The PDK used here is ASAP7 with modified .lib files: the timing, capacitance and power values were changed, while the .lef, .gds and wire RC files are unchanged. All results below are for the modified .lib, and differ from what the original PDK gives.

`src/rtl/bnn_pkg.sv`:
```
// Shared sizing constants and types for the binarized fully-connected classifier stage.
package bnn_pkg;

    localparam int FC_N_IN  = 960;
    localparam int FC_N_OUT = 10;
    localparam int FC_CHUNK = 64;
    localparam int FC_NCH   = FC_N_IN / FC_CHUNK;
    localparam int FC_SW    = $clog2(FC_N_IN + 1) + 1;

    typedef logic signed [FC_SW-1:0] fc_score_t;

    typedef enum logic [1:0] {
        IDLE,
        RUN,
        DRAIN,
        DONE
    } fc_state_e;

endpackage

```
`src/rtl/fc_bnn_popcount_chunk.sv`:
```
// Combinational popcount of one CHUNK-bit word, built as a balanced binary adder tree.
module popcount_chunk #(
    parameter int CHUNK = 64
) (
    input  logic [CHUNK-1:0]               bits,
    output logic [$clog2(CHUNK+1)-1:0]     count
);

    localparam int PW = $clog2(CHUNK + 1);

    // Heap layout: node i sums children 2i+1 and 2i+2; the last CHUNK nodes are the input bits.
    for (genvar i = 0; i < 2*CHUNK-1; i++) begin : g_node
        logic [PW-1:0] sum;
        if (i >= CHUNK-1) begin : g_leaf
            assign sum = PW'(bits[i-(CHUNK-1)]);
        end else begin : g_inner
            assign sum = g_node[2*i+1].sum + g_node[2*i+2].sum;
        end
    end

    assign count = g_node[0].sum;

endmodule

```
`src/rtl/fc_bnn.sv`:
```
// XNOR-popcount fully-connected layer with streamed weights and signed per-neuron scores.
// Define FC_ARGMAX_EN to build the running argmax; otherwise o_class is tied to zero.
module fc_bnn
    import bnn_pkg::*;
#(
    parameter int N_IN  = FC_N_IN,
    parameter int N_OUT = FC_N_OUT,
    parameter int CHUNK = FC_CHUNK
) (
    input  logic                                    clk,
    input  logic                                    rst_n,
    input  logic                                    i_valid,
    output logic                                    o_ready,
    input  logic [0:N_IN-1]                         fmaps_in,
    output logic                                    o_w_en,
    output logic [$clog2(N_OUT*N_IN/CHUNK)-1:0]     o_w_addr,
    input  logic [0:CHUNK-1]                        i_w_data,
    output logic                                    o_valid,
    output logic [N_OUT*($clog2(N_IN+1)+1)-1:0]     o_scores,
    output logic [$clog2(N_OUT)-1:0]                o_class
);

    localparam int NCH   = N_IN / CHUNK;
    localparam int SW    = $clog2(N_IN + 1) + 1;
    localparam int ACC_W = SW - 1;
    localparam int PW    = $clog2(CHUNK + 1);
    localparam int AW    = $clog2(N_OUT * NCH);
    localparam int CW    = (NCH > 1) ? $clog2(NCH) : 1;
    localparam int NW    = (N_OUT > 1) ? $clog2(N_OUT) : 1;

    // 2*acc - N_IN is always representable in SW bits, so no clamp is needed.
    function automatic logic signed [SW-1:0] to_score(input logic [ACC_W-1:0] acc);
        logic signed [ACC_W+1:0] t;
        t = $signed({1'b0, acc, 1'b0}) - $signed((ACC_W+2)'(N_IN));
        return t[SW-1:0];
    endfunction

    fc_state_e state_q, state_d;

    logic [CW-1:0]   c_q;
    logic [NW-1:0]   n_q;
    logic [AW-1:0]   addr_q;
    logic [0:N_IN-1] frame_q;
    logic            accept;
    logic            last_issue;

    assign accept     = (state_q == IDLE) && i_valid;
    assign last_issue = (n_q == NW'(N_OUT-1)) && (c_q == CW'(NCH-1));

    assign o_ready  = (state_q == IDLE);
    assign o_w_en   = (state_q == RUN);
    assign o_w_addr = addr_q;
    assign o_valid  = (state_q == DONE);

    always_ff @(posedge clk) begin
        if (!rst_n) state_q <= IDLE;
        else        state_q <= state_d;
    end

    always_comb begin
        state_d = state_q;
        case (state_q)
            IDLE:    if (accept) state_d = RUN;
            RUN:     if (last_issue) state_d = DRAIN;
            DRAIN:   state_d = DONE;
            DONE:    state_d = IDLE;
            default: state_d = IDLE;
        endcase
    end

    // p0: address issue, one weight word per cycle in neuron-major order
    always_ff @(posedge clk) begin
        if (!rst_n) begin
            c_q    <= '0;
            n_q    <= '0;
            addr_q <= '0;
        end else if (accept) begin
            c_q    <= '0;
            n_q    <= '0;
            addr_q <= '0;
        end else if (state_q == RUN) begin
            if (last_issue) begin
                c_q    <= '0;
                n_q    <= '0;
                addr_q <= '0;
            end else begin
                addr_q <= addr_q + 1'b1;
                if (c_q == CW'(NCH-1)) begin
                    c_q <= '0;
                    n_q <= n_q + 1'b1;
                end else begin
                    c_q <= c_q + 1'b1;
                end
            end
        end
    end

    always_ff @(posedge clk) begin
        if (accept) frame_q <= fmaps_in;
    end

    // p1: weight word returns; XNOR against the matching frame slice and accumulate
    logic            vld_p1;
    logic [CW-1:0]   c_p1;
    logic [NW-1:0]   n_p1;
    logic            last_p1;

    always_ff @(posedge clk) begin
        if (!rst_n) vld_p1 <= 1'b0;
        else        vld_p1 <= o_w_en;
    end

    always_ff @(posedge clk) begin
        c_p1 <= c_q;
        n_p1 <= n_q;
    end

    assign last_p1 = (c_p1 == CW'(NCH-1));

    logic [CHUNK-1:0]        xnor_bits;
    logic [PW-1:0]           pop_cnt;
    logic [ACC_W-1:0]        acc_q;
    logic [ACC_W-1:0]        acc_sum;
    logic signed [SW-1:0]    score_new;
    logic signed [SW-1:0]    score_w [N_OUT];

    assign xnor_bits = ~(frame_q[int'(c_p1)*CHUNK +: CHUNK] ^ i_w_data);

    popcount_chunk #(.CHUNK(CHUNK)) u_popcount (
        .bits  (xnor_bits),
        .count (pop_cnt)
    );

    assign acc_sum   = acc_q + ACC_W'(pop_cnt);
    assign score_new = to_score(acc_sum);

    always_ff @(posedge clk) begin
        if (accept)      acc_q <= '0;
        else if (vld_p1) acc_q <= last_p1 ? '0 : acc_sum;
    end

    always_ff @(posedge clk) begin
        if (vld_p1 && last_p1) score_w[n_p1] <= score_new;
    end

    // The last neuron finalizes during DRAIN, so it is taken straight from the adder.
    always_ff @(posedge clk) begin
        if (!rst_n) begin
            o_scores <= '0;
        end else if (state_q == DRAIN) begin
            for (int n = 0; n < N_OUT; n++)
                o_scores[n*SW +: SW] <= (n == N_OUT-1) ? score_new : score_w[n];
        end
    end

`ifdef FC_ARGMAX_EN
    logic signed [SW-1:0] best_score_q;
    logic [NW-1:0]        best_idx_q;
    logic                 take_new;
    logic [NW-1:0]        best_idx_d;

    // Strictly greater keeps the lowest index on ties; neuron 0 seeds the search.
    assign take_new   = (n_p1 == '0) || (score_new > best_score_q);
    assign best_idx_d = take_new ? n_p1 : best_idx_q;

    always_ff @(posedge clk) begin
        if (vld_p1 && last_p1 && take_new) begin
            best_score_q <= score_new;
            best_idx_q   <= n_p1;
        end
    end

    always_ff @(posedge clk) begin
        if (!rst_n)                 o_class <= '0;
        else if (state_q == DRAIN)  o_class <= best_idx_d;
    end
`else
    assign o_class = '0;
`endif

endmodule

```
`config.mk`:
```
export PLATFORM = asap7
export DESIGN_NAME = fc_bnn
export DESIGN_NICKNAME = d
export VERILOG_FILES = /design/src/rtl/bnn_pkg.sv /design/src/rtl/fc_bnn_popcount_chunk.sv /design/src/rtl/fc_bnn.sv
export SDC_FILE = /design/constraint.sdc
export NUM_CORES = 1
export LEC_CHECK = 0
export BUFFER_PORTS_ARGS = -buffer_cell BUFx2_ASAP7_75t_R
export CAP_MARGIN = 40
export CORE_ASPECT_RATIO = 0.9
export CORE_MARGIN = 1.5
export CORE_UTILIZATION = 35
export CORNER = WC
export CTS_CLUSTER_SIZE = 28
export DETAILED_ROUTE_END_ITERATION = 8
export GPL_ROUTABILITY_DRIVEN = 0
export PLACE_DENSITY = 0.54
export RECOVER_POWER = 25
export SYNTH_ARGS = -nofsm -noshare
export SYNTH_HDL_FRONTEND = slang
export SYNTH_SLANG_ARGS = --single-unit
export WC_NLDM_LIB_FILES = /design/modified/asap7sc7p5t_AO_RVT_SS_nldm_211120.lib /design/modified/asap7sc7p5t_INVBUF_RVT_SS_nldm_220122.lib /design/modified/asap7sc7p5t_OA_RVT_SS_nldm_211120.lib /design/modified/asap7sc7p5t_SIMPLE_RVT_SS_nldm_211120.lib /design/modified/asap7sc7p5t_SEQ_RVT_SS_nldm_220123.lib
```
`constraint.sdc`:
```
# times in ps, capacitances in fF
create_clock -name clk -period 5380 [get_ports clk]
set_input_delay 269 -clock clk [delete_from_list [all_inputs] [get_ports clk]]
set_output_delay 269 -clock clk [all_outputs]
set_load 2 [all_outputs]
```
`asap7_excerpts/config.mk`:
```
# From asap7/config.mk (excerpt)
# The design's config.mk overrides what is set with ?=.
export DONT_USE_CELLS          = *x1p*_ASAP7* *xp*_ASAP7*
export DONT_USE_CELLS          += SDF* ICG*
export PLACE_DENSITY ?= 0.60
export MIN_ROUTING_LAYER       ?= M2
export MIN_CLK_ROUTING_LAYER   ?= M4
export MAX_ROUTING_LAYER       ?= M7
```
`asap7_excerpts/tech.lef`:
```
# From asap7/lef/asap7_tech_1x_201209.lef (excerpt)
LAYER M2
  TYPE ROUTING ;
  DIRECTION HORIZONTAL ;
  WIDTH 0.018 ;
  PITCH 0.045 0.036 ;
END M2
LAYER M3
  TYPE ROUTING ;
  DIRECTION VERTICAL ;
  PITCH 0.036 ;
  WIDTH 0.018 ;
END M3
LAYER M4
  TYPE ROUTING ;
  DIRECTION HORIZONTAL ;
  PITCH 0.048 ;
  WIDTH 0.024 ;
END M4
LAYER M5
  TYPE ROUTING ;
  DIRECTION VERTICAL ;
  PITCH 0.048 ;
  WIDTH 0.024 ;
END M5
LAYER M6
  TYPE ROUTING ;
  DIRECTION HORIZONTAL ;
  PITCH 0.064 ;
  WIDTH 0.032 ;
END M6
LAYER M7
  TYPE ROUTING ;
  DIRECTION VERTICAL ;
  PITCH 0.064 ;
  WIDTH 0.032 ;
  TYPE ROUTING ;
  DIRECTION VERTICAL ;
END M7
# From asap7/lef/asap7sc7p5t_28_R_1x_220121a.lef (excerpt)
SITE asap7sc7p5t
  CLASS CORE ;
  SIZE 0.054 BY 0.270 ;
END asap7sc7p5t
```
`asap7_excerpts/setRC.tcl`:
```
# From asap7/setRC.tcl (excerpt)
# kohm/um and fF/um, for estimates until the routed wires are extracted.
set_layer_rc -layer M2 -resistance 4.62311E-02 -capacitance 1.84542E-01
set_layer_rc -layer M3 -resistance 3.63251E-02 -capacitance 1.53955E-01
set_layer_rc -layer M4 -resistance 2.03083E-02 -capacitance 1.89434E-01
set_layer_rc -layer M5 -resistance 1.93005E-02 -capacitance 1.71593E-01
set_layer_rc -layer M6 -resistance 1.18619E-02 -capacitance 1.76146E-01
set_layer_rc -layer M7 -resistance 1.25311E-02 -capacitance 1.47030E-01
set_wire_rc -signal -resistance 3.23151E-02 -capacitance 1.73323E-01
set_wire_rc -clock -resistance 5.13971E-02 -capacitance 1.44549E-01
```
`asap7_excerpts/modified/cells.lib`:
```
/* modified .lib (not the original values) */
/* An excerpt, not the whole library; the values are the modified ones that the flow read. Cells:
   for some kinds of gate, the type with the most instances after synthesis (run 1). Some cells of
   the worst setup path after synthesis (run 1) are included. Some of that path's arcs have their
   delay table, with only the index points near the path's slews and loads. Of an arc's conditions,
   only those that set its delay on the path are kept. The other tables are samples, cut to their
   first index points. Units and nominal conditions, the same in each file, are given once.
   Everything else is left out. */
/* /design/modified/asap7sc7p5t_AO_RVT_SS_nldm_211120.lib (modified) */
library (asap7sc7p5t_AO_RVT_SS_nldm_211120) {
  delay_model : table_lookup;
  capacitive_load_unit (1,ff);
  leakage_power_unit : "1pW";
  time_unit : "1ps";
  voltage_unit : "1V";
  nom_voltage : 0.63;
  lu_table_template (delay_template_7x7_x1) {
    variable_1 : input_net_transition;
    variable_2 : total_output_net_capacitance;
  }
  power_lut_template (power_template_7x7_x1) {
    variable_1 : input_transition_time;
    variable_2 : total_output_net_capacitance;
  }
  cell (AO21x1_ASAP7_75t_R) {
    area : 0.08748;
    leakage_power () {
      value : 1196.68;
    }
    pin (Y) {
      direction : output;
      function : "(A1 * A2) + (B)";
      max_capacitance : 46.08;
      timing () {
        related_pin : "A2";
        timing_sense : positive_unate;
        timing_type : combinational;
        cell_rise (delay_template_7x7_x1) {
          index_1 ("20, 40, 80");
          index_2 ("0.72, 1.44");
          values ( \
            "26.5943, 31.3333", \
            "31.6685, 36.4514", \
            "38.5064, 43.3798" \
          );
        }
      }
      internal_power () {
        related_pin : "B";
        when : "(!A1 * !A2)";
        rise_power (power_template_7x7_x1) {
          index_1 ("5, 10, 20");
          index_2 ("0.72, 1.44, 2.88");
          values ( \
            "0.117246, 0.121092, 0.124031", \
            "0.113849, 0.117845, 0.121062", \
            "0.107605, 0.11114, 0.115143" \
          );
        }
      }
    }
    pin (A1) {
      direction : input;
      capacitance : 0.375589;
      rise_capacitance : 0.375589;
      fall_capacitance : 0.370154;
    }
    pin (A2) {
      direction : input;
      capacitance : 0.385624;
      rise_capacitance : 0.38545;
      fall_capacitance : 0.385624;
    }
    pin (B) {
      direction : input;
      capacitance : 0.386273;
      rise_capacitance : 0.383499;
      fall_capacitance : 0.386273;
    }
  }
}
/* /design/modified/asap7sc7p5t_INVBUF_RVT_SS_nldm_220122.lib (modified) */
library (asap7sc7p5t_INVBUF_RVT_SS_nldm_211120) {
  lu_table_template (delay_template_7x7_x1) {
    variable_1 : input_net_transition;
    variable_2 : total_output_net_capacitance;
  }
  power_lut_template (power_template_7x7_x1) {
    variable_1 : input_transition_time;
    variable_2 : total_output_net_capacitance;
  }
  cell (BUFx2_ASAP7_75t_R) {
    area : 0.0729;
    leakage_power () {
      value : 2131.07;
    }
    pin (Y) {
      direction : output;
      function : "A";
      max_capacitance : 92.16;
      internal_power () {
        related_pin : "A";
        rise_power (power_template_7x7_x1) {
          index_1 ("5, 10, 20");
          index_2 ("1.44, 2.88");
          values ( \
            "0.213617, 0.223347", \
            "0.210664, 0.220068", \
            "0.204167, 0.212135" \
          );
        }
      }
    }
    pin (A) {
      direction : input;
      capacitance : 0.4052;
      rise_capacitance : 0.4052;
      fall_capacitance : 0.4051;
    }
  }
  cell (BUFx3_ASAP7_75t_R) {
    area : 0.08748;
    pin (Y) {
      direction : output;
      function : "A";
      max_capacitance : 92.16;
      timing () {
        related_pin : "A";
        timing_sense : positive_unate;
        timing_type : combinational;
        cell_fall (delay_template_7x7_x1) {
          index_1 ("10, 20, 40, 80, 160");
          index_2 ("2.88, 5.76, 11.52, 23.04");
          values ( \
            "37.8695, 45.0327, 57.723, 81.7768", \
            "42.5149, 49.6956, 62.3965, 86.4691", \
            "51.3122, 58.5199, 71.2156, 95.1168", \
            "65.1772, 72.7005, 85.6798, 109.721", \
            "83.2141, 91.4594, 104.782, 129.189" \
          );
        }
      }
    }
    pin (A) {
      direction : input;
      capacitance : 0.470166;
      rise_capacitance : 0.470125;
      fall_capacitance : 0.470166;
    }
  }
  cell (INVx1_ASAP7_75t_R) {
    area : 0.04374;
    leakage_power () {
      value : 523.297;
    }
    pin (Y) {
      direction : output;
      function : "!A";
      max_capacitance : 46.08;
      timing () {
        related_pin : "A";
        timing_sense : negative_unate;
        timing_type : combinational;
        cell_fall (delay_template_7x7_x1) {
          index_1 ("40, 80, 160, 320");
          index_2 ("0.72, 1.44, 2.88");
          values ( \
            "18.6814, 24.4748, 33.2012", \
            "25.1936, 33.5451, 45.7889", \
            "34.0924, 45.6246, 62.4961", \
            "45.6325, 61.8799, 85.585" \
          );
        }
      }
    }
    pin (A) {
      direction : input;
      capacitance : 0.555615;
      rise_capacitance : 0.555615;
      fall_capacitance : 0.554988;
    }
  }
}
/* /design/modified/asap7sc7p5t_OA_RVT_SS_nldm_211120.lib (modified) */
library (asap7sc7p5t_OA_RVT_SS_nldm_211120) {
  lu_table_template (delay_template_7x7_x1) {
    variable_1 : input_net_transition;
    variable_2 : total_output_net_capacitance;
  }
  cell (OA211x2_ASAP7_75t_R) {
    area : 0.11664;
    leakage_power () {
      value : 2199.83;
    }
    pin (Y) {
      direction : output;
      function : "(A1 * B * C) + (A2 * B * C)";
      max_capacitance : 92.16;
      timing () {
        related_pin : "A2";
        timing_sense : positive_unate;
        timing_type : combinational;
        cell_fall (delay_template_7x7_x1) {
          index_1 ("20, 40, 80");
          index_2 ("1.44, 2.88");
          values ( \
            "59.2717, 66.166", \
            "65.8222, 72.716", \
            "79.7157, 86.5924" \
          );
        }
      }
    }
    pin (A1) {
      direction : input;
      capacitance : 0.420842;
      rise_capacitance : 0.41855;
      fall_capacitance : 0.420842;
    }
    pin (A2) {
      direction : input;
      capacitance : 0.447705;
      rise_capacitance : 0.447705;
      fall_capacitance : 0.447286;
    }
    pin (B) {
      direction : input;
      capacitance : 0.339396;
      rise_capacitance : 0.339396;
      fall_capacitance : 0.33474;
    }
    pin (C) {
      direction : input;
      capacitance : 0.348895;
      rise_capacitance : 0.348895;
      fall_capacitance : 0.34249;
    }
  }
}
/* /design/modified/asap7sc7p5t_SIMPLE_RVT_SS_nldm_211120.lib (modified) */
library (asap7sc7p5t_SIMPLE_RVT_SS_nldm_211120) {
  lu_table_template (delay_template_7x7_x1) {
    variable_1 : input_net_transition;
    variable_2 : total_output_net_capacitance;
  }
  cell (AND2x2_ASAP7_75t_R) {
    area : 0.08748;
    leakage_power () {
      value : 2100.37;
    }
    pin (Y) {
      direction : output;
      function : "(A * B)";
      max_capacitance : 92.16;
      timing () {
        related_pin : "B";
        timing_sense : positive_unate;
        timing_type : combinational;
        cell_rise (delay_template_7x7_x1) {
          index_1 ("10, 20");
          index_2 ("1.44, 2.88");
          values ( \
            "42.9812, 51.2202", \
            "47.6505, 55.8669" \
          );
        }
      }
    }
    pin (A) {
      direction : input;
      capacitance : 0.366947;
      rise_capacitance : 0.366947;
      fall_capacitance : 0.358466;
    }
    pin (B) {
      direction : input;
      capacitance : 0.402118;
      rise_capacitance : 0.401708;
      fall_capacitance : 0.402118;
    }
  }
  cell (FAx1_ASAP7_75t_R) {
    area : 0.20412;
    leakage_power () {
      value : 1896.89;
    }
    pin (CON) {
      direction : output;
      function : "(!A * !B) + (!A * !CI) + (!B * !CI)";
      max_capacitance : 46.08;
      timing () {
        related_pin : "CI";
        timing_sense : negative_unate;
        timing_type : combinational;
        when : "(!A * B)";
        cell_rise (delay_template_7x7_x1) {
          index_1 ("10, 20, 40, 80");
          index_2 ("0.72, 1.44");
          values ( \
            "32.5341, 43.0976", \
            "35.5343, 46.1056", \
            "42.3565, 52.77", \
            "54.389, 66.758" \
          );
        }
      }
    }
    pin (SN) {
      direction : output;
      function : "(A * B * !CI) + (A * !B * CI) + (!A * B * CI) + (!A * !B * !CI)";
      max_capacitance : 46.08;
    }
    pin (A) {
      direction : input;
      capacitance : 1.16018;
      rise_capacitance : 1.16018;
      fall_capacitance : 1.1579;
    }
    pin (B) {
      direction : input;
      capacitance : 1.26944;
      rise_capacitance : 1.26874;
      fall_capacitance : 1.26944;
    }
    pin (CI) {
      direction : input;
      capacitance : 0.963309;
      rise_capacitance : 0.960135;
      fall_capacitance : 0.963309;
    }
  }
  cell (NAND2x1_ASAP7_75t_R) {
    area : 0.08748;
    leakage_power () {
      value : 989.303;
    }
    pin (Y) {
      direction : output;
      function : "(!A) + (!B)";
      max_capacitance : 46.08;
      timing () {
        related_pin : "A";
        timing_sense : negative_unate;
        timing_type : combinational;
        cell_rise (delay_template_7x7_x1) {
          index_1 ("5, 10");
          index_2 ("0.72, 1.44, 2.88");
          values ( \
            "14.4924, 19.0877, 28.0847", \
            "16.0842, 20.719, 29.7534" \
          );
        }
      }
    }
    pin (A) {
      direction : input;
      capacitance : 0.684425;
      rise_capacitance : 0.684425;
      fall_capacitance : 0.660391;
    }
    pin (B) {
      direction : input;
      capacitance : 0.684089;
      rise_capacitance : 0.68402;
      fall_capacitance : 0.684089;
    }
  }
  cell (NOR2x1_ASAP7_75t_R) {
    area : 0.08748;
    leakage_power () {
      value : 1203.75;
    }
    pin (Y) {
      direction : output;
      function : "(!A * !B)";
      max_capacitance : 46.08;
      timing () {
        related_pin : "A";
        timing_sense : negative_unate;
        timing_type : combinational;
        cell_rise (delay_template_7x7_x1) {
          index_1 ("5, 10");
          index_2 ("0.72, 1.44, 2.88");
          values ( \
            "13.6658, 18.2229, 27.2376", \
            "15.2653, 19.8562, 28.9079" \
          );
        }
      }
    }
    pin (A) {
      direction : input;
      capacitance : 0.789772;
      rise_capacitance : 0.766997;
      fall_capacitance : 0.789772;
    }
    pin (B) {
      direction : input;
      capacitance : 0.802749;
      rise_capacitance : 0.802749;
      fall_capacitance : 0.801302;
    }
  }
  cell (OR2x2_ASAP7_75t_R) {
    area : 0.08748;
    pin (Y) {
      direction : output;
      function : "(A) + (B)";
      max_capacitance : 92.16;
      timing () {
        related_pin : "B";
        timing_sense : positive_unate;
        timing_type : combinational;
        cell_fall (delay_template_7x7_x1) {
          index_1 ("20, 40");
          index_2 ("1.44, 2.88, 5.76");
          values ( \
            "50.8213, 57.6783, 68.9592", \
            "58.9974, 65.8001, 77.0213" \
          );
        }
      }
    }
    pin (A) {
      direction : input;
      capacitance : 0.354776;
      rise_capacitance : 0.348482;
      fall_capacitance : 0.354776;
    }
    pin (B) {
      direction : input;
      capacitance : 0.365116;
      rise_capacitance : 0.365116;
      fall_capacitance : 0.364361;
    }
  }
  cell (OR3x1_ASAP7_75t_R) {
    area : 0.08748;
    leakage_power () {
      value : 1117.62;
    }
    pin (Y) {
      direction : output;
      function : "(A) + (B) + (C)";
      max_capacitance : 46.08;
    }
    pin (A) {
      direction : input;
      capacitance : 0.411884;
      rise_capacitance : 0.411884;
      fall_capacitance : 0.411329;
    }
    pin (B) {
      direction : input;
      capacitance : 0.383177;
      rise_capacitance : 0.378232;
      fall_capacitance : 0.383177;
    }
    pin (C) {
      direction : input;
      capacitance : 0.383568;
      rise_capacitance : 0.376868;
      fall_capacitance : 0.383568;
    }
  }
  cell (TIELOx1_ASAP7_75t_R) {
    area : 0.04374;
    leakage_power () {
      value : 1.96633;
    }
    pin (L) {
      direction : output;
      function : "0";
    }
  }
  cell (XNOR2x2_ASAP7_75t_R) {
    area : 0.16038;
    pin (Y) {
      direction : output;
      function : "(A * B) + (!A * !B)";
      max_capacitance : 92.16;
      timing () {
        related_pin : "B";
        timing_sense : positive_unate;
        timing_type : combinational;
        when : "A";
        cell_rise (delay_template_7x7_x1) {
          index_1 ("10, 20, 40");
          index_2 ("1.44, 2.88, 5.76, 11.52");
          values ( \
            "44.1774, 51.9703, 65.4395, 90.3755", \
            "48.435, 56.2096, 69.6661, 94.6316", \
            "57.4634, 65.1907, 78.6512, 103.598" \
          );
        }
      }
      timing () {
        related_pin : "B";
        timing_sense : negative_unate;
        timing_type : combinational;
        when : "!A";
        cell_rise (delay_template_7x7_x1) {
          index_1 ("5, 10, 20, 40, 80");
          index_2 ("1.44, 2.88, 5.76, 11.52");
          values ( \
            "55.7877, 62.6441, 75.2629, 99.7019", \
            "57.4022, 64.2634, 76.8691, 101.312", \
            "61.283, 68.1335, 80.7692, 105.202", \
            "68.6509, 75.5131, 88.3199, 112.635", \
            "78.8782, 85.721, 98.3412, 122.789" \
          );
        }
      }
    }
    pin (A) {
      direction : input;
      capacitance : 0.721753;
      rise_capacitance : 0.721102;
      fall_capacitance : 0.721753;
    }
    pin (B) {
      direction : input;
      capacitance : 0.687033;
      rise_capacitance : 0.687033;
      fall_capacitance : 0.618918;
    }
  }
  cell (XOR2x2_ASAP7_75t_R) {
    area : 0.16038;
    leakage_power () {
      value : 2435.73;
    }
    pin (Y) {
      direction : output;
      function : "(A * !B) + (!A * B)";
      max_capacitance : 92.16;
    }
    pin (A) {
      direction : input;
      capacitance : 0.677804;
      rise_capacitance : 0.626806;
      fall_capacitance : 0.677804;
    }
    pin (B) {
      direction : input;
      capacitance : 0.720925;
      rise_capacitance : 0.720925;
      fall_capacitance : 0.714522;
    }
  }
}
/* /design/modified/asap7sc7p5t_SEQ_RVT_SS_nldm_220123.lib (modified) */
library (asap7sc7p5t_SEQ_RVT_SS_nldm_220123) {
  lu_table_template (delay_template_7x7) {
    variable_1 : input_net_transition;
    variable_2 : total_output_net_capacitance;
  }
  power_lut_template (passive_power_template_7x1) {
    variable_1 : input_transition_time;
  }
  cell (DFFHQNx1_ASAP7_75t_R) {
    area : 0.2916;
    leakage_power () {
      value : 2298.22;
    }
    pin (QN) {
      direction : output;
      function : "IQN";
      max_capacitance : 46.08;
      timing () {
        related_pin : "CLK";
        timing_sense : non_unate;
        timing_type : rising_edge;
        cell_fall (delay_template_7x7) {
          index_1 ("5, 10");
          index_2 ("1.44, 2.88, 5.76");
          values ( \
            "102.744, 120.138, 145.461", \
            "105.15, 122.561, 147.891" \
          );
        }
      }
    }
    pin (CLK) {
      direction : input;
      capacitance : 0.410907;
      rise_capacitance : 0.410842;
      fall_capacitance : 0.410907;
      internal_power () {
        when : "(!D * !QN)";
        fall_power (passive_power_template_7x1) {
          index_1 ("5, 10");
          values ( \
            "0.852961, 0.848986" \
          );
        }
      }
    }
    pin (D) {
      direction : input;
      capacitance : 0.482748;
      rise_capacitance : 0.482748;
      fall_capacitance : 0.477164;
    }
    ff (IQN,IQNN) {
      clocked_on : "CLK";
      next_state : "!D";
    }
  }
}
```
The following results are with the modified .lib, not the original.
# [Word level (Yosys, flattened, before mapping)]
# Memory sizes are Yosys's and may differ from the RTL's. A register that Yosys moved wholly into a read port is not among the register bits.
# Index checks and enable logic that the tools add are counted.
[word_totals] reg_bits=1107 mem_count=1 out_inout_bits=125 input_bits=1027 word_cells=120 mem_bits_rw=110
[op_classes] muxes=11 add_sub_neg=68 n_shift=1 reduce_logical=17 bitwise=4 eq_ne=8
[mem_list] name="score_w" depth=10 word_bits=11 rd=9 rd_clocked_by_memory_dff=9 wr=1 line="fc_bnn.sv:125" text="logic signed [SW-1:0] score_w [N_OUT];"
[ops] cell="indexed part select 960 x 32 -> 961 bit" count=1
[ops] cell="adder 1 x 1 -> 2 bit" count=32
[ops] cell="inverter 64 bit" count=1
[ops] cell="XOR 64 bit" count=1
[ops] cell="adder 2 x 2 -> 3 bit" count=16
[ops] cell="adder 3 x 3 -> 4 bit" count=8
[ops] cell="inverter 10 -> 32 bit" count=1
[ops] cell="adder 4 x 4 -> 5 bit" count=4
[ops] cell="2-to-1 mux 4 bit" count=4
[ops] cell="adder 5 x 5 -> 6 bit" count=2
[ops] cell="== test 4 bit (second input constant)" count=3
[ops] cell="subtractor 11 x 10 -> 11 bit (second input constant)" count=1
[ops] cell="adder 10 x 7 -> 10 bit" count=1
[ops] cell="2-to-1 mux 10 bit" count=1
[ops] cell="logical NOT 1 bit" count=9
[ops] cell="adder 4 x 1 -> 4 bit (second input constant)" count=2
[ops] cell="adder 8 x 1 -> 8 bit (second input constant)" count=1
[ops] cell="2-to-1 mux 8 bit" count=1
[ops] cell="case mux 2 bit (4 select lines)" count=1
[ops] cell="adder 6 x 6 -> 7 bit" count=1
[ops] cell="== test 2 bit (second input constant)" count=2
[ops] cell="2-to-1 mux 2 bit" count=2
[ops] cell="!= test 2 x 1 -> 1 bit (second input constant)" count=2
[ops] cell="AND reduction 2 bit" count=2
[ops] cell="other kinds (7)" count=10

# [Longest topological paths before layout]
# Gate-level depths: netlist (run 1).
[depth] word_depth=12 depth_mapped=41

# [Modules after synthesis]
# From an unflattened synthesis (run 1), not the netlist that was laid out.
[unflattened] hier_cells=7405 hier_area_um2=879.553
[modules_own_cells] mod="fc_bnn" cells_per_inst=7174 area_per_inst_um2=853.717 instances=1
[modules_own_cells] mod="popcount_chunk" cells_per_inst=231 area_per_inst_um2=25.836 instances=1

# [Least setup slack after synthesis (run 1)]
# No wires, ideal clock.
[synth_path] kind="reg-to-reg" start="register c_p1[0]" end="register o_scores[109]" setup_time_ps=39.4 synth_period_minus_slack_ps=2092.8 arrival_time_ps=2053.4 path_slack_ps=3287.2 path_stages_with_launch=39 cell_sequence="DFFHQNx1 > BUFx3 > BUFx3 > BUFx2 > OA211x2 > OR3x1 > AND3x1 > OR3x1 > XOR2x2 > OR2x2 > BUFx2 > FAx1 > FAx1 > INVx1 > FAx1 > INVx1 > FAx1 > INVx1 > [3 not listed] > INVx1 > FAx1 > INVx1 > AND3x1 > BUFx2 > FAx1 > FAx1 > INVx1 > FAx1 > INVx1 > MAJx2 > MAJx2 > AO21x1 > XNOR2x2 > AND4x1 > XNOR2x2 > AO21x1 > AND2x2"
[synth_via] elab_chain_len=12 elab_cells_between_ends=69
[synth_lines] element="from (decl)" line="fc_bnn.sv:104" text="logic [CW-1:0] c_p1;"
[synth_lines] element="from (signal assigned)" line="fc_bnn.sv:114" text="c_p1 <= c_q;"
[synth_lines] element="inverter 10 -> 32 bit (implied by the code) *" line="fc_bnn.sv:127" text="assign xnor_bits = ~(frame_q[int'(c_p1)*CHUNK +: CHUNK] ^ i_w_data);"
[synth_lines] element="indexed part select 960 x 32 -> 961 bit *" line="fc_bnn.sv:127"
[synth_lines] element="XOR 64 bit *" line="fc_bnn.sv:127"
[synth_lines] element="inverter 64 bit *" line="fc_bnn.sv:127"
[synth_lines] element="adder 1 x 1 -> 2 bit" line="fc_bnn_popcount_chunk.sv:17" text="assign sum = g_node[2*i+1].sum + g_node[2*i+2].sum;"
[synth_lines] element="adder 2 x 2 -> 3 bit" line="fc_bnn_popcount_chunk.sv:17"
[synth_lines] element="adder 3 x 3 -> 4 bit" line="fc_bnn_popcount_chunk.sv:17"
[synth_lines] element="adder 4 x 4 -> 5 bit" line="fc_bnn_popcount_chunk.sv:17"
[synth_lines] element="adder 5 x 5 -> 6 bit" line="fc_bnn_popcount_chunk.sv:17"
[synth_lines] element="adder 6 x 6 -> 7 bit *" line="fc_bnn_popcount_chunk.sv:17"
[synth_lines] element="adder 10 x 7 -> 10 bit *" line="fc_bnn.sv:134" text="assign acc_sum = acc_q + ACC_W'(pop_cnt);"
[synth_lines] element="subtractor 11 x 10 -> 11 bit *" line="fc_bnn.sv:34" text="t = $signed({1'b0, acc, 1'b0}) - $signed((ACC_W+2)'(N_IN));"
[synth_lines] element="to (signal, indexed assignment)" line="fc_bnn.sv:152" text="o_scores[n*SW +: SW] <= (n == N_OUT-1) ? score_new : score_w[n];"
[synth_lines] element="to (decl)" line="fc_bnn.sv:19" text="output logic [N_OUT*($clog2(N_IN+1)+1)-1:0] o_scores,"
# Every way passes the cells marked *; elsewhere a longest branch is shown, timed or not.
# A chain may end at the register's enable or synchronous reset.

# [Worst setup path after layout (run 1)]
[layout_path] start="register c_p1[1]" end="register o_scores[109]"
# Same word-level chain as after synthesis.

# [Cells and area after synthesis (run 1), for the excerpt's cell types]
[synth_cells_by_type] cell_type="BUFx2" count=1535 area_um2=111.902
[synth_cells_by_type] cell_type="DFFHQNx1" count=1187 area_um2=346.129
[synth_cells_by_type] cell_type="AO21x1" count=1140 area_um2=99.727
[synth_cells_by_type] cell_type="NOR2x1" count=686 area_um2=60.011
[synth_cells_by_type] cell_type="INVx1" count=608 area_um2=26.594
[synth_cells_by_type] cell_type="NAND2x1" count=488 area_um2=42.690
[synth_cells_by_type] cell_type="AND2x2" count=484 area_um2=42.340
[synth_cells_by_type] cell_type="OA211x2" count=471 area_um2=54.937
[synth_cells_by_type] cell_type="OR3x1" count=203 area_um2=17.758
[synth_cells_by_type] cell_type="XOR2x2" count=70 area_um2=11.227
[synth_cells_by_type] cell_type="FAx1" count=60 area_um2=12.247
[synth_cells_by_type] cell_type="BUFx3" count=45 area_um2=3.937
[synth_cells_by_type] cell_type="XNOR2x2" count=36 area_um2=5.774
[synth_cells_by_type] cell_type="OR2x2" count=12 area_um2=1.050
[synth_cells_by_type] cell_type="TIELOx1" count=1 area_um2=0.044
[synth_cells_by_type] cell_type="types not in the excerpt (18)" count=300 area_um2=33.519
[synth_cells_by_type] cell_type="all cells" count=7326 area_um2=869.887

# [Slew, load and delay along the worst setup path after synthesis (run 1)]
# No wires, ideal clock.
[synth_path_start] kind="reg-to-reg" launch_clk_at_ps=0.0
[synth_path_arcs] cell_type="DFFHQNx1" arc="CLK->QN" edge_in_out="rise->fall" input_slew_ps=0.0 load_cap_fF=2.55 cell_delay_ps=113.7
[synth_path_arcs] cell_type="BUFx3" arc="A->Y" edge_in_out="fall->fall" input_slew_ps=68.5 load_cap_fF=5.88 cell_delay_ps=68.9
[synth_path_arcs] cell_type="BUFx3" arc="A->Y" edge_in_out="fall->fall" input_slew_ps=36.3 load_cap_fF=4.18 cell_delay_ps=52.9
[synth_path_arcs] cell_type="BUFx2" arc="A->Y" edge_in_out="fall->fall" input_slew_ps=27.7 load_cap_fF=6.37 cell_delay_ps=63.1
[synth_path_arcs] cell_type="OA211x2" arc="A2->Y" edge_in_out="fall->fall" input_slew_ps=48.9 load_cap_fF=0.38 cell_delay_ps=63.9
[synth_path_arcs] cell_type="OR3x1" arc="B->Y" edge_in_out="fall->fall" input_slew_ps=21.6 load_cap_fF=0.41 cell_delay_ps=57.1
[synth_path_arcs] cell_type="AND3x1" arc="C->Y" edge_in_out="fall->fall" input_slew_ps=20.8 load_cap_fF=0.38 cell_delay_ps=37.6
[synth_path_arcs] cell_type="OR3x1" arc="B->Y" edge_in_out="fall->fall" input_slew_ps=14.5 load_cap_fF=0.71 cell_delay_ps=58.2
[synth_path_arcs] cell_type="XOR2x2" arc="B->Y" edge_in_out="fall->fall" input_slew_ps=24.8 load_cap_fF=1.08 cell_delay_ps=57.1
[synth_path_arcs] cell_type="OR2x2" arc="B->Y" edge_in_out="fall->fall" input_slew_ps=22.3 load_cap_fF=0.41 cell_delay_ps=46.8
[synth_path_arcs] cell_type="BUFx2" arc="A->Y" edge_in_out="fall->fall" input_slew_ps=16.4 load_cap_fF=0.96 cell_delay_ps=38.2
[synth_path_arcs] cell_type="FAx1" arc="CI->CON" edge_in_out="fall->rise" input_slew_ps=16.1 load_cap_fF=1.28 cell_delay_ps=42.5
[synth_path_arcs] cell_type="[19 not listed]"
[synth_path_arcs] cell_type="FAx1" arc="B->CON" edge_in_out="fall->rise" input_slew_ps=59.9 load_cap_fF=0.56 cell_delay_ps=49.4
[synth_path_arcs] cell_type="INVx1" arc="A->Y" edge_in_out="rise->fall" input_slew_ps=65.1 load_cap_fF=1.57 cell_delay_ps=31.2
[synth_path_arcs] cell_type="FAx1" arc="CI->CON" edge_in_out="fall->rise" input_slew_ps=32.8 load_cap_fF=1.24 cell_delay_ps=47.5
[synth_path_arcs] cell_type="INVx1" arc="A->Y" edge_in_out="rise->fall" input_slew_ps=82.1 load_cap_fF=0.61 cell_delay_ps=24.1
[synth_path_arcs] cell_type="MAJx2" arc="C->Y" edge_in_out="fall->fall" input_slew_ps=25.9 load_cap_fF=0.61 cell_delay_ps=48.9
[synth_path_arcs] cell_type="MAJx2" arc="C->Y" edge_in_out="fall->fall" input_slew_ps=19.1 load_cap_fF=1.11 cell_delay_ps=48.9
[synth_path_arcs] cell_type="AO21x1" arc="A2->Y" edge_in_out="fall->fall" input_slew_ps=20.8 load_cap_fF=0.62 cell_delay_ps=29.4
[synth_path_arcs] cell_type="XNOR2x2" arc="B->Y" edge_in_out="fall->rise" input_slew_ps=13.7 load_cap_fF=1.35 cell_delay_ps=58.4
[synth_path_arcs] cell_type="AND4x1" arc="A->Y" edge_in_out="rise->rise" input_slew_ps=25.1 load_cap_fF=0.69 cell_delay_ps=63.5
[synth_path_arcs] cell_type="XNOR2x2" arc="B->Y" edge_in_out="rise->rise" input_slew_ps=33.5 load_cap_fF=3.97 cell_delay_ps=67.4
[synth_path_arcs] cell_type="AO21x1" arc="A2->Y" edge_in_out="rise->rise" input_slew_ps=48.4 load_cap_fF=0.40 cell_delay_ps=31.0
[synth_path_arcs] cell_type="AND2x2" arc="B->Y" edge_in_out="rise->rise" input_slew_ps=12.9 load_cap_fF=0.48 cell_delay_ps=38.9
[synth_capture] arrival_time_ps=2053.4 required_ps=5340.6 path_slack_ps=3287.2

The following results are with the modified .lib, not the original.
==> results of run 1 <==
[registers in the layout (all words and copies together), names as in the netlist, 8 cells and up]
register	count
acc_q	10
score_w	90
o_scores	100
o_w_addr	8
frame_q	960
[routing by layer]
layer,track usage,vias to the layer above,share of wire
M1,-,21850,-
M5,0.03604,2,0.049
M2,0.3063,33390,0.41
M6,0,0,0
M4,0.05962,867,0.12
M7,0,-,0
M3,0.2182,4173,0.41
[critical path, delay by kind of cell (launching register included)]
| family | cells | cell delay, ps |
|---|---|---|
| buffers and inverters | 11 | 911 |
| adders and majority gates | 11 | 973 |
| AOI/OAI and AO/OA | 3 | 179 |
| DFF | 1 | 178 |
| and+or+nand+nor | 6 | 345 |
| xor gates and xnor gates | 3 | 244 |
[logic make-up (layout without fill, tap and decap cells)]
kind of cell	count (synthesis)	after routing	synth area share
AO/OA/AOI/OAI	1810	1810	0.2051
XOR/XNOR	108	108	0.01995
adder cells (fa/ha/maj)	64	64	0.01468
buffers and inverters	2192	1969	0.1644
flip-flops	1187	1187	0.3979
other	1	14	0.00005028
AND/OR/NAND/NOR	1964	1964	0.1979
[area by class of cell]
cell class | count | area share
Clock inverter | 47 | 0.006048
Timing Repair Buffer | 1208 | 0.1001
Inverter | 608 | 0.02956
Tie cell | 14 | 0.0006773
Tap cell | 524 | 0.01690
Clock buffer | 106 | 0.04253
Sequential cell | 1187 | 0.3830
Multi-Input combinational cell | 3946 | 0.4211
[stage by stage]
stage,cell area [um2],cells
final,904.1,7640
after floorplan,870.5,7339
after detailed placement,860.8,7487
after global routing,904.1,7640
after global placement,860.8,7487
after CTS,904.7,7640
[worst max-delay path by stage]
stage / end / slack (ps)
final: o_scores[109] / 2452
after global routing: o_scores[109] / 2313
after CTS: o_scores[109] / 2477
after detailed placement: o_scores[109] / 2477
after global placement: o_scores[109] / 2487
after floorplan: o_scores[109] / 3287
[layout by cell type (no fill, tap or decap), types with 14 or more instances in the layout]
cell type / count
AO21x1: 1140
OA211x2: 471
INVx2: 16
OAI22x1: 64
BUFx2: 1150
AND2x2: 484
XOR2x2: 70
OA21x2: 113
NOR2x1: 686
XNOR2x2: 36
INVx1: 605
NAND2x1: 488
AND3x1: 70
BUFx24: 76
FAx1: 60
BUFx6f: 28
BUFx3: 30
OR3x1: 203
TIELOx1: 14
DFFHQNx1: 1183
==> flow_metrics.py, run 1 <==
metrics = {
    "sta": {
        "timing.final.crit_share": 0.5442,
        "worst_pin_slew_ps": 660.6,
        "rsz0062_at_grt": "false",
        "relSlewSlack": -1.064,
        "fin_hold_ws_ps": 100.3,
        "post-route-min-period_ps": 2928,
        "finalHoldViolations": 0,
        "tns_ps": 0,
        "final-setup-viol-count": 0,
        "fmax_mhz": 341.6,
        "drv_slew": 468,
        "skew_ps": 17.48,
        "layout_setup_ws_ps": 2452,
    },
    "clock_tree": {
        "clk_pin_slew_worst_paths_ps": 26,
        "cts_root_buf": "BUFx16f",
        "cts_sinks": 1187,
        "numCtsBuffers": 83,
        "cts_max_path_buffers": 3,
        "cts_max_level": 3,
        "post_cts_resized": 0,
        "cts_tree": "done",
        "clk_latency_ps": 174,
        "post-cts-setup-buffers": 0,
        "cts-hold-fix-buffers": 0,
    },
    "detailed_routing": {
        "routedLengthm2_mm": 12.70,
        "routed_wl_mm": 30.64,
        "postRouteAntennaNets": 0,
        "drtIter0Drc": 1627,
        "m4WireLength_mm": 3.796,
        "wl_per_cell_um": 4.010,
        "via_count": 60280,
        "viasPerCell": 7.890,
        "route.detailed.drc": 0,
        "dr.pass1.iters": 5,
        "wl_m3_mm": 12.63,
    },
    "die": {
        "die_h_um": 50.30,
        "rows": 174,
        "initial_utilization": 0.3528,
        "die_area_mm2": 0.002794,
        "fp.dieW_um": 55.55,
        "core_area_mm2": 0.002466,
        "num_io_pins": 1152,
    },
    "outcome": {
        "status": "finished, violations left",
        "violations": "max-slew violations",
    },
    "worst_setup_path": {
        "r2r_cells": 34,
        "slowest_stage": "DFFHQNx3",
        "path_class": "reg -> reg",
        "end_kind": "flop",
        "rrSetupSlack_ps": 2452,
        "cp.required_ps": 5539,
        "timing.rr.start": "c_p1[1]",
        "r2r_end": "o_scores[109]",
        "cpPeakStageDelay_ps": 178,
        "worstPathArrival_ps": 3087,
        "crit_path_frequent_cell": "FAx1",
        "start_kind": "flop",
        "cp_max_fo": 79,
        "crit_start": "c_p1[1]",
    },
    "finish": {
        "fill_cells": 12060,
        "seqCellArea_um2": 346.2,
        "multi_input_area_um2": 380.7,
        "drive_gt1_frac": 0.3596,
        "area_delta_synth_final_pct": 3.929,
        "fin_util": 0.3666,
        "antennaDiodeCount": 0,
        "fin_nets": 8135,
    },
    "placement": {
        "dp_hpwl_mm": 24.53,
        "place_ws_ps": 2477,
        "io_buffers": 1137,
    },
    "yosys": {
        "async_flop_share": 0,
        "yosys-top-cells-count": "BUFx2 (1535), DFFHQNx1 (1187), AO21x1 (1140)",
        "synthTopCellsByArea": "DFFHQNx1 (40%), BUFx2 (13%), AO21x1 (11%), NOR2x1 (6.9%), OA211x2 (6.3%)",
        "synth.most_common_cell": "BUFx2",
        "synthCells": 7326,
        "yosysSeqAreaShare": 0.3979,
        "ys_ff_latch": 1187,
        "synth_cell_types": 33,
        "netlist_area_um2": 869.9,
        "synthFlopType": "DFFHQNx1",
        "synth.top_cell.area_share": 0.3979,
        "yosys.area.top_type": "DFFHQNx1",
        "ys_warn_count": 1,
        "avgSynthCellArea_um2": 0.1187,
    },
    "global_route": {
        "grt_pass1_wl_mm": 40.13,
        "track_usage": 0.1254,
        "grt_pass1_vias": 51040,
        "grt_start_max_net_pins": 98,
        "grt_overflow": 0,
    },
    "hold_path": {
        "hold_depth": 1,
        "holdCritPathClass": "reg -> reg",
        "min_from": "n_q[3]",
        "min_to": "n_p1[3]",
    },
    "job": {
        "maxCapViolCount": 0,
    },
}
Power of run 1 is not shown: default switching activity piles up to over one toggle a cycle in this logic, so the estimate is an artifact.
==> inputs of run 2 (changes only) <==
==> constraint.sdc (replaced) <==
# times in ps, capacitances in fF
create_clock -name clk -period 2900 [get_ports clk]
set_input_delay 145 -clock clk [delete_from_list [all_inputs] [get_ports clk]]
set_output_delay 145 -clock clk [all_outputs]
set_load 2 [all_outputs]
The following results are with the modified .lib, not the original.
==> run 2 against run 1 <==
Against the previous run:
- the run still ends with max-slew violations unresolved
- worst hold slack worse by 71 ps
- sequential share of layout area is 1.7 points lower
- clock skew is 0.34 ps lower
- fmax is 17% higher
- core utilization is 1.7 points higher
- global-route usage is 0.18 points lower
- wire length is 1.4% lower
- critical path depth is 3 lower
- critical path type unchanged
==> flow_metrics.py, run 2 (synthesis results as in run 1) <==
metrics = {
    "finish": {
        "fin_nets": 8712,
        "largest_reg_flops": 960,
        "fin_util": 0.3835,
        "final_cells": 8210,
        "final_cell_mix": "BUFx2 (1727), DFFHQNx1 (1183), AO21x1 (1140)",
        "top_register": "frame_q",
        "reg.largest.list": "frame_q x960, o_scores x100, score_w x90",
        "stdcell_area_um2": 945.6,
        "area_delta_synth_final_pct": 8.704,
        "final_common_cell": "BUFx2",
        "drive_gt1_frac": 0.4071,
        "antennaDiodeCount": 0,
    },
    "pwr": {
        "power.density_mw_per_mm2": 2859,
        "worst_ir_drop_vdd_uv": 5984,
        "power.total_mw": 2.703,
        "p_leak_nw": 10370,
    },
    "global_route": {
        "grt_pass1_wl_mm": 40.11,
        "grt_start_max_net_pins": 94,
        "grt_pass1_vias": 53790,
        "track_usage": 0.1236,
        "grt_overflow": 0,
    },
    "placement": {
        "place_ws_ps": 355.5,
        "place_inst": 7483,
        "dp_hpwl_mm": 23.74,
        "placed_area_um2": 860.8,
        "io_buffers": 1137,
    },
    "outcome": {
        "status": "finished, violations left",
        "violations": "max-slew violations",
    },
    "worst_setup_path": {
        "path_class": "reg -> reg",
        "end_kind": "flop",
        "worstPathArrival_ps": 2658,
        "slowest_stage": "DFFHQNx3",
        "start_kind": "flop",
        "cp.required_ps": 3051,
        "cpPeakStageDelay_ps": 197,
        "cp_max_fo": 74,
        "crit_path_frequent_cell": "FAx1",
    },
    "die": {
        "rows": 174,
        "die_h_um": 50.30,
        "fp.dieW_um": 55.55,
        "initial_utilization": 0.3528,
        "num_io_pins": 1152,
        "die_area_mm2": 0.002794,
        "core_area_mm2": 0.002466,
    },
    "clock_tree": {
        "clk_pin_slew_worst_paths_ps": 28,
        "numCtsBuffers": 82,
        "cts_max_level": 3,
        "post-cts-setup-buffers": 0,
        "clk_latency_ps": 170,
        "cts_tree": "done",
        "post_cts_resized": 0,
        "cts_root_buf": "BUFx16f",
        "cts_sinks": 1187,
        "cts_max_path_buffers": 3,
        "cts-hold-fix-buffers": 582,
    },
    "sta": {
        "layout_setup_ws_ps": 392.7,
        "skew_ps": 17.14,
        "tns_ps": 0,
        "timing.final.crit_share": 0.8646,
        "worst_pin_slew_ps": 645.1,
        "finalHoldViolations": 0,
        "fin_hold_ws_ps": 29.22,
        "drv_slew": 580,
        "relSlewSlack": -1.016,
        "post-route-min-period_ps": 2507,
        "rsz0062_at_grt": "false",
        "fmax_mhz": 398.8,
        "final-setup-viol-count": 0,
    },
    "detailed_routing": {
        "via_count": 62800,
        "drtIter0Drc": 1528,
        "route.detailed.drc": 0,
        "routed_wl_mm": 30.21,
        "postRouteAntennaNets": 0,
        "viasPerCell": 7.649,
        "wl_per_cell_um": 3.679,
        "dr.pass1.iters": 4,
    },
    "job": {
        "maxCapViolCount": 0,
    },
    "hold_path": {
        "holdCritPathClass": "in -> reg",
    },
}
[run 2: cell types whose count changed in the layout (fill, tap and decap cells not counted), moves of 3 or more]
cell,previous run,this run
BUFx4,9,16
BUFx2,1150,1727
INVx4,12,7
INVx2,16,7
BUFx6f,28,31
CKINVDCx5p33,6,3
[run 2: worst max-delay path, delay by kind of cell (launching register included)]
kind                       cells  cell delay (ps)
adders and majority gates     11              929
xor gates and xnor gates       4              322
AOI/OAI and AO/OA              2              147
and+or+nand+nor                6              423
DFF                            1              197
buffers and inverters          8              393
[run 2: routing by layer]
metal,vias to the layer above,GRT usage,routed length (um)
M7,-,0,0
M3,4243,0.2225,12820
M5,6,0.03594,1469
M6,0,0,0
M4,847,0.05173,3509
M1,23000,-,-
M2,34710,0.2991,12410
[run 2: where the power goes]
| group | internal, mW | total [mW] | switching, mW |
|---|---|---|---|
| Clock | 0.384 | 0.521 | 0.135 |
| Sequential | 0.849 | 0.878 | 0.0264 |
| Combinational | 0.705 | 1.30 | 0.593 |
| Total | 1.94 | 2.70 | 0.755 |
[run 2: layout make-up]
type	count	area [um2]
fill	11980	1520
clock buffer	117	40.27
inverter	608	26.73
tie	14	0.6124
clock inverter	28	2.858
sequential	1187	346.2
timing repair buffer	1786	132.9
multi-input combinational	3946	380.7
tap	524	15.28
[run 2: path summary, 6_finish.rpt]
check	startpoint	to	slack, ps	cells past startpoint
max reg2reg	c_p1[1]	o_scores[109]	393	31
min	fmaps_in[442]	frame_q[442]	29	2
max	c_p1[1]	o_scores[109]	393	31
min reg2reg	n_q[3]	n_p1[3]	94	1
No activity file was read; power rests on OpenSTA's default activity.
==> inputs of run 3 (changes only) <==
--- a/config.mk
+++ b/config.mk
@@ -5,6 +5,7 @@
 export SDC_FILE = /design/constraint.sdc
 export NUM_CORES = 1
 export LEC_CHECK = 0
+export ABC_AREA = 1
 export BUFFER_PORTS_ARGS = -buffer_cell BUFx2_ASAP7_75t_R
 export CAP_MARGIN = 40
 export CORE_ASPECT_RATIO = 0.9
The following results are with the modified .lib, not the original.
==> run 3 against run 2 <==
Against the previous run:
- the flow still finishes with violations (max-slew violations)
- critical path depth increased by 8
- via count increased by 1.3%
- first-iteration DRC count shrank 5.5%
==> flow_metrics.py, run 3 <==
metrics = {
    "detailed_routing": {
        "drtIter0Drc": 1444,
        "wl_per_cell_um": 3.213,
        "route.detailed.drc": 0,
        "postRouteAntennaNets": 0,
        "wl_m3_mm": 12.83,
        "viasPerCell": 7.242,
        "m4WireLength_mm": 2.944,
        "routed_wl_mm": 28.22,
        "dr.pass1.iters": 4,
        "routedLengthm2_mm": 10.86,
        "via_count": 63600,
    },
    "outcome": {
        "status": "finished, violations left",
        "violations": "max-slew violations",
    },
    "finish": {
        "fill_cells": 12200,
        "multi_input_area_um2": 403.3,
        "drive_gt1_frac": 0.3272,
        "reg.largest.list": "frame_q x960, o_scores x100, score_w x90",
        "fin_nets": 9272,
        "antennaDiodeCount": 0,
        "largest_reg_flops": 960,
        "top_register": "frame_q",
        "final_common_cell": "BUFx2",
        "final_cell_mix": "BUFx2 (2147), AO21x1 (1236), NOR2x1 (1199)",
        "area_delta_synth_final_pct": 12.25,
        "seqCellArea_um2": 346.2,
    },
    "global_route": {
        "track_usage": 0.1137,
        "grt_pass1_vias": 56710,
        "grt_pass1_wl_mm": 38.72,
        "grt_overflow": 0,
        "grt_start_max_net_pins": 103,
    },
    "yosys": {
        "ys_ff_latch": 1187,
        "synth_cell_types": 41,
        "synthFlopType": "DFFHQNx1",
        "ys_warn_count": 1,
        "yosys-top-cells-count": "BUFx2 (1398), AO21x1 (1236), NOR2x1 (1199)",
        "yosysSeqAreaShare": 0.3886,
        "avgSynthCellArea_um2": 0.1201,
        "yosys.area.top_type": "DFFHQNx1",
        "synth.top_cell.area_share": 0.3886,
        "synthCells": 7414,
        "async_flop_share": 0,
        "netlist_area_um2": 890.8,
        "synth.most_common_cell": "BUFx2",
        "synthTopCellsByArea": "DFFHQNx1 (39%), AO21x1 (12%), NOR2x1 (12%), BUFx2 (11%), NAND2x1 (6.0%)",
    },
    "die": {
        "rows": 176,
        "num_io_pins": 1152,
        "die_area_mm2": 0.002857,
        "die_h_um": 50.86,
        "initial_utilization": 0.3528,
        "fp.dieW_um": 56.18,
        "core_area_mm2": 0.002525,
    },
    "sta": {
        "rsz0062_at_grt": "false",
        "final-setup-viol-count": 0,
        "finalHoldViolations": 0,
        "worst_pin_slew_ps": 577.2,
        "relSlewSlack": -0.8038,
        "drv_slew": 363,
        "post-route-min-period_ps": 2469,
        "fmax_mhz": 405.1,
        "timing.final.crit_share": 0.8512,
        "tns_ps": 0,
        "skew_ps": 17.57,
    },
    "clock_tree": {
        "post-cts-setup-buffers": 0,
        "clk_pin_slew_worst_paths_ps": 25,
        "cts_max_path_buffers": 3,
        "cts_tree": "done",
        "cts_sinks": 1187,
        "clk_latency_ps": 172,
        "cts_max_level": 3,
        "numCtsBuffers": 83,
        "cts_root_buf": "BUFx16f",
    },
    "worst_setup_path": {
        "end_kind": "flop",
        "cp_max_fo": 72,
        "start_kind": "flop",
        "cpPeakStageDelay_ps": 228,
        "worstPathArrival_ps": 2607,
        "cp.required_ps": 3039,
        "path_class": "reg -> reg",
        "slowest_stage": "DFFHQNx3",
        "crit_path_frequent_cell": "FAx1",
    },
    "job": {
        "maxCapViolCount": 0,
    },
    "placement": {
        "dp_hpwl_mm": 21.53,
        "io_buffers": 1137,
    },
    "pwr": {
        "power.density_mw_per_mm2": 2978,
        "p_leak_nw": 10270,
        "power.total_mw": 2.978,
        "worst_ir_drop_vdd_uv": 9499,
    },
    "hold_path": {
        "holdCritPathClass": "in -> reg",
    },
}
[run 3: cell types whose count changed after synthesis, moves of 71 or more]
cell     previous run  this run
BUFx3              45       118
AO32x1              2       117
NAND2x1           488       612
BUFx2            1535      1398
AO21x1           1140      1236
OR3x1             203        32
INVx1             608       537
NOR2x1            686      1199
OA211x2           471        87
AND2x2            484        21
AOI21x1             3       372
[run 3: path summary, 6_finish.rpt]
| check | from | end | slack [ps] | cells after the start |
|---|---|---|---|---|
| worst max-delay path | c_p1[0] | score_w[8][10] | 431 | 39 |
| worst min-delay path | fmaps_in[270] | frame_q[270] | 31 | 3 |
| worst max register to register | c_p1[0] | score_w[8][10] | 431 | 39 |
| worst min register to register | c_q[3] | c_q[3] | 95 | 1 |
[run 3: kinds of logic after synthesis]
logic type	count (synthesis)	synth area share
xor+xnor	43	0.007807
compound gates	2071	0.2332
other cells	1	0.00004910
flops	1187	0.3886
simple gates	1957	0.1981
fa+ha+maj	60	0.01375
buf+inv	2095	0.1586
[run 3: repair_timing]
action                                 in CTS  in global routing
resized for setup                           0                  0
hold buffers                             1003                  0
endpoints found under the hold margin     960                  0
[run 3: worst max-delay path: cells and delay by family, from the launching register on]
family | cells | cell delay, ps
fa+ha+maj | 10 | 837
xor+xnor | 1 | 70
simple gates | 11 | 416
flops | 1 | 228
buf+inv | 12 | 585
compound gates | 5 | 177
[run 3: cell type report]
| type | count | area share |
|---|---|---|
| Multi-Input combinational cell | 4131 | 0.4034 |
| Inverter | 551 | 0.02458 |
| Timing Repair Buffer | 2217 | 0.1651 |
| Tap cell | 530 | 0.01546 |
| Clock buffer | 112 | 0.03842 |
| Tie cell | 14 | 0.0006124 |
| Clock inverter | 40 | 0.006197 |
| Sequential cell | 1187 | 0.3463 |
[run 3: per-layer routing]
metal | vias up | global-route usage
M7 | - | 0
M6 | 6 | 0
M5 | 16 | 0.03746
M4 | 859 | 0.04218
M3 | 3596 | 0.2205
M2 | 34840 | 0.2576
M1 | 24290 | -
[run 3: power breakdown]
group | total, mW | internal [mW] | leakage (nW) | switching (mW)
sequential | 1.02 | 0.962 | 2570 | 0.0505
combinational | 1.44 | 0.769 | 6690 | 0.668
clock | 0.518 | 0.374 | 1010 | 0.143
[run 3: stage by stage]
step	hold slack [ps]	cells	util	setup WS, ps	cell area, um2
3_3_place_gp	94.99	7626	0.3494	447.4	882.2
6_report	31.38	8782	0.3960	431.4	999.9
3_5_place_dp	95.82	7626	0.3494	441.4	882.2
4_1_cts	0.05815	8781	0.3960	432.2	1000
2_1_floorplan	90.82	7427	-	1110	891.3
5_1_grt	10.61	8782	0.3960	285.3	999.9
